**src/rtl/cluster_icache_flush_sequencer.sv**
```systemverilog
// Icache flush responder: drains refills, pulses L0 flushes, then walks every L1 set to invalidate it.
// Optional cycle counter output enabled by defining CLUSTER_ICACHE_FLUSH_PERF_EN.
module cluster_icache_flush_sequencer #(
    parameter int NR_FETCH_PORTS = 1,
    parameter int SET_COUNT      = 128,
    parameter int SET_AW         = $clog2(SET_COUNT)
) (
    input  logic                      clk_i,
    input  logic                      rst_i,
    input  logic [NR_FETCH_PORTS-1:0] flush_valid_i,
    output logic [NR_FETCH_PORTS-1:0] flush_ready_o,
    input  logic                      refill_idle_i,
    output logic                      lookup_block_o,
    output logic [NR_FETCH_PORTS-1:0] l0_flush_o,
    input  logic [NR_FETCH_PORTS-1:0] l0_flush_ack_i,
    output logic                      tag_req_o,
    input  logic                      tag_gnt_i,
    output logic [SET_AW-1:0]         tag_addr_o,
    output logic                      flush_busy_o
`ifdef CLUSTER_ICACHE_FLUSH_PERF_EN
   ,output logic [31:0]               flush_cycles_o
`endif
);

    typedef enum logic [2:0] {
        S_IDLE,
        S_DRAIN,
        S_L0,
        S_WALK,
        S_DONE
    } state_e;

    localparam logic [SET_AW-1:0] LAST_SET = SET_AW'(SET_COUNT - 1);

    state_e                    state, state_n;
    logic [NR_FETCH_PORTS-1:0] pending, pending_n;
    logic [NR_FETCH_PORTS-1:0] active, active_n;
    logic [NR_FETCH_PORTS-1:0] ack_mask, ack_mask_n;
    logic [NR_FETCH_PORTS-1:0] l0_flush_n;
    logic [SET_AW-1:0]         set_cnt, set_cnt_n;

    always_ff @(posedge clk_i or posedge rst_i) begin
        if (rst_i) begin
            state <= S_IDLE;
        end else begin
            state <= state_n;
        end
    end

    // New requests always land in pending; active is only loaded from IDLE so a walk
    // in progress never claims to cover a port that asked after it started.
    always_comb begin
        state_n    = state;
        pending_n  = pending | flush_valid_i;
        active_n   = active;
        ack_mask_n = ack_mask;
        set_cnt_n  = set_cnt;
        l0_flush_n = '0;
        case (state)
            S_IDLE: begin
                if (pending != '0) begin
                    active_n  = pending;
                    pending_n = flush_valid_i;
                    state_n   = S_DRAIN;
                end
            end
            S_DRAIN: begin
                if (refill_idle_i) begin
                    l0_flush_n = active;
                    ack_mask_n = ~active;
                    state_n    = S_L0;
                end
            end
            S_L0: begin
                ack_mask_n = ack_mask | l0_flush_ack_i;
                if (&(ack_mask | l0_flush_ack_i)) begin
                    set_cnt_n = '0;
                    state_n   = S_WALK;
                end
            end
            S_WALK: begin
                if (tag_gnt_i) begin
                    if (set_cnt == LAST_SET) begin
                        set_cnt_n = '0;
                        state_n   = S_DONE;
                    end else begin
                        set_cnt_n = set_cnt + 1'b1;
                    end
                end
            end
            S_DONE: begin
                active_n = '0;
                state_n  = S_IDLE;
            end
            default: begin
                state_n = S_IDLE;
            end
        endcase
    end

    always_ff @(posedge clk_i or posedge rst_i) begin
        if (rst_i) begin
            pending       <= '0;
            active        <= '0;
            ack_mask      <= '0;
            set_cnt       <= '0;
            l0_flush_o    <= '0;
            flush_ready_o <= '1;
        end else begin
            pending       <= pending_n;
            active        <= active_n;
            ack_mask      <= ack_mask_n;
            set_cnt       <= set_cnt_n;
            l0_flush_o    <= l0_flush_n;
            flush_ready_o <= ~(pending_n | active_n);
        end
    end

    assign lookup_block_o = (state != S_IDLE);
    assign flush_busy_o   = (state != S_IDLE);
    assign tag_req_o      = (state == S_WALK);
    assign tag_addr_o     = set_cnt;

`ifdef CLUSTER_ICACHE_FLUSH_PERF_EN
    logic [31:0] perf_cnt;

    // The reported figure includes the DONE cycle itself, hence the +1 on capture.
    always_ff @(posedge clk_i or posedge rst_i) begin
        if (rst_i) begin
            perf_cnt       <= '0;
            flush_cycles_o <= '0;
        end else begin
            if (state == S_IDLE) begin
                if (state_n != S_IDLE) begin
                    perf_cnt <= '0;
                end
            end else if (perf_cnt != 32'hFFFF_FFFF) begin
                perf_cnt <= perf_cnt + 32'd1;
            end
            if (state == S_DONE) begin
                flush_cycles_o <= (perf_cnt == 32'hFFFF_FFFF) ? perf_cnt : perf_cnt + 32'd1;
            end
        end
    end
`endif

endmodule

```
**config.mk**
```make
export PLATFORM = ihp-sg13g2
export DESIGN_NAME = cluster_icache_flush_sequencer
export DESIGN_NICKNAME = d
export VERILOG_FILES = /design/src/rtl/cluster_icache_flush_sequencer.sv
export SDC_FILE = /design/constraint.sdc
export NUM_CORES = 1
export LEC_CHECK = 0
export BUFFER_PORTS_ARGS = -buffer_cell sg13g2_buf_2
export CORE_AREA = 17 17 80 83
export CTS_CLUSTER_DIAMETER = 30
export DETAILED_ROUTE_END_ITERATION = 10
export DIE_AREA = 0 0 97 100
export PLACE_DENSITY = 0.66
export SLEW_MARGIN = 20
export SYNTH_ARGS = -nofsm -noshare
export SYNTH_HDL_FRONTEND = slang
export SYNTH_SLANG_ARGS = --single-unit
export TNS_END_PERCENT = 50
```
**constraint.sdc**
```tcl
create_clock -name clk_i -period 1 [get_ports clk_i]
set_input_delay 0.25 -clock clk_i [delete_from_list [all_inputs] [get_ports clk_i]]
set_output_delay 0.25 -clock clk_i [all_outputs]
set_load 0.005 [all_outputs]
```
==> reports/qor.txt, run 1 <==
#FFs+latches synth = 15
final setup violation count = 0
Clock Sinks = 15
gate count of the mapped netlist = 88
hold-fix buffers at CTS = 0
Reg2Reg Depth = 4
clock-pin slew on the worst setup and hold paths = 0.05 ns
1st-iter DRT viols = 40
Flop pwr share = 55.9%
CP Data Required Time = 0.75 ns
IO Port Bufs = 17
Data arrival, critical path = 0.70 ns
dpl cell area = 1630 um^2
Max Slew Vio Count = 0
Metal3 wire len = 980 um
Sw Pwr = 604 uW
worst vdd ir = 7.64 mV
P per Cell Area = 1230 nW/um^2
CTS tree = built
mapped cell area = 1490 um^2
worst hold slack = 0.235 ns
share of layout cells above drive strength 1 = 29.7%
outcome = completed
pin count of the biggest net entering global routing = 9
Netlist cell types = 25
cell internal pwr = 1.53 mW
final net count = 125
power share of the clock group = 11.1%
TNS Setup = 0 ns
Post-Syn Area per Cell = 16.9 um^2
number of synthesis warnings = 1
die width = 97 um
Slew Limit Headroom = 90.7%
Crit. End Element = output port
Die Span Y = 100 um
CTS buffer count = 5
worst flop-to-flop path startpoint = tag_addr_o[1]$_DFFE_PP0P_
pins over their fanout limit = 0
Clock Latency Late Sink = 0.18 ns
Final Wtd Congestion = 0.470
crit start category = register
Leak = 134 nW
most common cell in the synthesized netlist = dfrbpq_1
Clock Tree Buf Depth = 2
fmax = 1050 MHz
R2R Path End = tag_addr_o[3]$_DFFE_PP0P_
cell taking the most area after synthesis = dfrbpq_1
Post-DRT Antenna Nets = 0
hpwl dp = 1.92 mm
internal reg-to-reg setup slack = 0.09 ns
sequential area share after synthesis = 49.3%
Core Area = 3770 um^2
final period utilization = 95.4%
Area growth syn-to-layout = 16.9%
Via density = 5.75
pre-CTS WS = -0.0223 ns
antenna violations before repair = 0
origin of the worst setup path = state[1]$_DFFE_PP0P_
syn_nets = 94
DRT Wirelength = 2.60 mm
row count = 16
post-synth top area share = 49.3%
H-tree depth = 2
wl on Metal2 = 1.54 mm
worst-path fanout max = 5
drt pass-1 iters = 5
dominant synthesized flop cell = dfrbpq_1
top post-synthesis cells by count = 15 x dfrbpq_1, 12 x nor2_1, 8 x inv_1
synth top area cells = dfrbpq_1 49%, nor2_1 5.8%, xnor2_1 3.9%
Worst Setup EP = tag_req_o
Final Hold Viols = 0
die footprint = 9700 um^2
Ports = 18
grt ovf = 0
skew final = 0.00752 ns
Finished Layout Cells = 118
GRT Util Overall = 3.84%
post-layout min period = 0.954 ns
root buf cell = buf_2
Residual DRC = 0
uppermost layer routed = Metal4
Sw Share = 28.2%
Final Cell Area = 1740 um^2
fraction of power consumed by combinational cells = 32.9%
Slew @ Worst Pin = 0.233 ns
Post-Place Cells = 111
Inserted Diodes = 0
Initial Util = 39.5%
Max-Cap Viols = 0
Hold Startpoint = flush_valid_i
total number of vias = 678
Setup CP Type = register to output port
first-pass GRT wire length = 3.84 mm
vias in the first global route = 663
Metal4 WL = 78 um
WL/cell = 22.0 um
Hold Path Class = input pin to register
tap cells = 0
setup ws final = 0.0460 ns
==> registers in the layout, indices dropped and copies added, names as in the netlist <==
signal / count
ack_mask: 1
state: 3
flush_ready_o: 1
pending: 1
tag_addr_o: 7
active: 1
l0_flush_o: 1
==> critical path, stage by stage, from the launching register on <==
cell	delay [ns]
dfrbpq_2	0.22
nor2b_2	0.12
nand2_2	0.07
inv_1	0.04
buf_2	0.07
==> layer usage <==
layer / global-route usage (%) / vias to the layer above
Metal3: 5.39 / 21
Metal4: 0 / 0
Metal1: - / 369
Metal2: 10.8 / 288
Metal5: 0 / -
==> worst min-delay path by stage <==
stage | to | slack [ns] | depth (start not counted)
2_1_floorplan | l0_flush_o$_DFF_PP0_ | 0.27 | 2
3_3_place_gp | l0_flush_o$_DFF_PP0_ | 0.29 | 2
3_5_place_dp | l0_flush_o$_DFF_PP0_ | 0.29 | 2
4_1_cts | pending$_DFF_PP0_ | 0.23 | 2
5_1_grt | pending$_DFF_PP0_ | 0.23 | 2
6_report | pending$_DFF_PP0_ | 0.24 | 2
==> power by group through the flow <==
stage / clock [mW] / sequential, mW / combinational, mW
2_1_floorplan: 0 / 1.17 / 0.451
3_3_place_gp: 0 / 1.19 / 0.646
3_5_place_dp: 0 / 1.19 / 0.655
4_1_cts: 0.245 / 1.18 / 0.670
5_1_grt: 0.263 / 1.21 / 0.774
6_report: 0.238 / 1.20 / 0.704
==> cells by family after synthesis <==
logic type	count (synthesis)	share of synthesized area (%)
XOR/XNOR	4	3.89
AO/OA/AOI/OAI	12	8.63
flip-flops	15	49.3
AND/OR/NAND/NOR	43	27.3
multiplexers	2	2.43
buffers and inverters	12	8.52
==> cells in the final DEF (no fill, tap or decap), types with 4 or more instances in the layout <==
cell,instances
a21o_1,4
buf_2,22
dfrbpq_1,13
o21ai_1,4
xnor2_1,4
nor4_1,4
nor2_1,11
buf_1,9
inv_1,9
==> repair_timing <==
action	CTS	global route
cloned	0	0
resized for setup	3	9
endpoints found under the setup margin	3	6
setup buffers	0	1
pin swaps	0	1
==> cell type report <==
class                           instances  area (um^2)
Multi-Input combinational cell         61          653
Timing Repair Buffer                   28          258
Clock buffer                            5         45.4
Fill cell                             232         2030
Clock inverter                          1         5.44
Inverter                                8         43.5
Sequential cell                        15          738
==> through the flow <==
stage	power, mW	utilization (%)
after floorplan	1.62	-
after global placement	1.84	43.3
after detailed placement	1.85	43.3
after CTS	2.10	44.9
after global routing	2.25	46.2
final	2.14	46.2
Note: power is estimated with default switching activity, not from simulation.
==> run 2: changes to the inputs <==
--- a/config.mk
+++ b/config.mk
@@ -11,4 +11,5 @@
 export DETAILED_ROUTE_END_ITERATION = 10
 export DIE_AREA = 0 0 97 100
+export HOLD_SLACK_MARGIN = 0.05
 export PLACE_DENSITY = 0.66
 export SLEW_MARGIN = 20
==> constraint.sdc (replaced) <==
create_clock -name clk_i -period 1 [get_ports clk_i]
set_input_delay 0.1 -clock clk_i [delete_from_list [all_inputs] [get_ports clk_i]]
set_output_delay 0.1 -clock clk_i [all_outputs]
set_load 0.005 [all_outputs]
==> run 2 against run 1 <==
  * Critical path depth unchanged
  * Count of clock-buffer cells in the layout is the same
  * Final cell count fell by 4.2%
  * Fmax increased by 4.4%
  * Clock skew up 0.0011 ns
  * Final area shrank 3.4%
  * Sequential cell count did not move
  * Power fell by 4.2%
  * Clock power is essentially flat
  * Sequential share of layout area up 1.3 points
  * Via count decreased by 2.1%
  * Worst hold slack got worse by 0.15 ns
  * Critical path type unchanged
  * Critical endpoint unchanged
==> reports/qor.txt, run 2 (synthesized netlist as in run 1, its figures left out) <==
outcome = completed
IO Port Bufs = 17 (unchanged)
Pwr Total = 2.05 mW (-4.2%)
WL/cell = 21.3 um (-3.1%)
first-pass GRT wire length = 3.92 mm (+2.3%)
Crit. End Element = output port
Setup CP Type = register to output port
total number of vias = 664 (-2.1%)
row count = 16 (unchanged)
clock-pin slew on the worst setup and hold paths = 0.05 ns (about the same)
CTS resizes = 0 (-3)
antenna violations before repair = 0 (unchanged)
worst vdd ir = 4.96 mV (-35%)
final net count = 120 (-4.0%)
post-layout min period = 0.914 ns (-0.0402 ns)
Clock Tree Buf Depth = 2 (unchanged)
Metal4 WL = 39 um (-50%)
share of layout cells above drive strength 1 = 25.7% (-4.0 points)
pins over their fanout limit = 0 (unchanged)
Via density = 5.88 (+2.3%)
slowest stage delay, CP = 0.23 ns (about the same)
RSZ-0062 raised after global routing = yes
Core Area = 3770 um^2 (unchanged)
hpwl dp = 1.90 mm (-0.68%)
setup bufs post-CTS = 0 (unchanged)
Max-Cap Viols = 0 (unchanged)
Die Span Y = 100 um (unchanged)
tap cells = 0 (unchanged)
most frequent cells in the layout = 22 x buf_2, 15 x dfrbpq_1, 12 x nor2_1
grt ovf = 0 (unchanged)
Final Hold Viols = 0 (unchanged)
setup ws final = 0.0862 ns (+0.0402 ns)
Slew Limit Headroom = 90.1% (-0.62 points)
die footprint = 9700 um^2 (unchanged)
crit path max-delay cell type = dfrbpq_1
Area growth syn-to-layout = 12.9%
Slew @ Worst Pin = 0.249 ns (+0.0156 ns)
P per Cell Area = 1220 nW/um^2 (-0.77%)
CP Data Required Time = 0.90 ns (+0.15 ns)
pre-CTS WS = 0.0786 ns (+0.101 ns)
dpl cell area = 1620 um^2 (-0.78%)
pin count of the biggest net entering global routing = 9 (unchanged)
GRT Util Overall = 3.94% (+0.10 points)
Worst Path Buf+Inv = 3 (+1)
Clock Latency Late Sink = 0.18 ns (about the same)
wl on Metal2 = 1.40 mm (-9.4%)
crit start category = register
Data arrival, critical path = 0.81 ns (+0.11 ns)
1st-iter DRT viols = 47 (+18%)
vias in the first global route = 667 (+0.60%)
CTS tree = built
Max Slew Vio Count = 0 (unchanged)
worst path cell trace = buf_1 > nand2_1 > inv_1 > buf_2
Final Cell Area = 1680 um^2 (-3.4%)
worst-path fanout max = 7 (+2)
Metal3 wire len = 975 um (-0.51%)
fmax = 1090 MHz (+4.4%)
final setup violation count = 0 (unchanged)
skew final = 0.00865 ns (+0.00113 ns)
DRT Wirelength = 2.41 mm (-7.2%)
Leak = 136 nW (+1.5%)
max FFs per register = 7 (unchanged)
Clock Sinks = 15 (unchanged)
hold-fix buffers at CTS = 0 (unchanged)
most common cell after layout, fill and taps aside = buf_2
CTS buffer count = 5 (unchanged)
Ports = 18 (unchanged)
critical path's top delay family = buffers and inverters
Inserted Diodes = 0 (unchanged)
drt pass-1 iters = 4 (-1)
Final Wtd Congestion = 0.471 (+0.23%)
final period utilization = 91.4% (-4.0 points)
H-tree depth = 2 (unchanged)
Post-DRT Antenna Nets = 0 (unchanged)
Initial Util = 39.5% (unchanged)
die width = 97 um (unchanged)
root buf cell = buf_2
Residual DRC = 0 (unchanged)
Hold Path Class = input pin to register
internal reg-to-reg setup slack = 0.10 ns (about the same)
## run 2: path summary, 6_finish.rpt
path	endpoint	cells after the start	startpoint
min in group asynchronous	tag_addr_o[6]$_DFFE_PP0P_	2	rst_i
min	pending$_DFF_PP0_	2	flush_valid_i
min reg2reg	l0_flush_o$_DFF_PP0_	2	active$_DFF_PP0_
max	tag_req_o	4	state[0]$_DFFE_PP0P_
max in group asynchronous	tag_addr_o[4]$_DFFE_PP0P_	3	rst_i
max reg2reg	tag_addr_o[4]$_DFFE_PP0P_	4	tag_addr_o[3]$_DFFE_PP0P_
## run 2: power by group
part	switching (mW)	internal, mW
logic	0.311	0.311
clock network	0.134	0.102
registers	0.124	1.07
total	0.569	1.48
## run 2: through the flow
step / util [%] / setup TNS, ns / hold slack [ns] / std cells
6_report: 44.6 / 0 / 0.0889 / 113
3_5_place_dp: 43.0 / 0 / 0.280 / 107
3_3_place_gp: 43.0 / 0 / 0.275 / 107
5_1_grt: 44.6 / -0.000729 / 0.0687 / 113
4_1_cts: 44.3 / 0 / 0.0787 / 113
2_1_floorplan: - / 0 / 0.197 / 88
## run 2: metal layers
| layer | track usage [%] | vias up | share of wire, % |
|---|---|---|---|
| Metal3 | 5.77 | 11 | 40 |
| Metal1 | - | 359 | - |
| Metal4 | 0 | 0 | 1.6 |
| Metal2 | 10.8 | 294 | 58 |
| Metal5 | 0 | - | 0 |
## run 2: final cells by class
| type | count | area (um^2) |
|---|---|---|
| fill | 238 | 2090 |
| sequential | 15 | 735 |
| multi-input combinational | 61 | 640 |
| timing repair buffer | 23 | 214 |
| clock buffer | 5 | 45.4 |
| inverter | 8 | 43.5 |
| clock inverter | 1 | 5.44 |
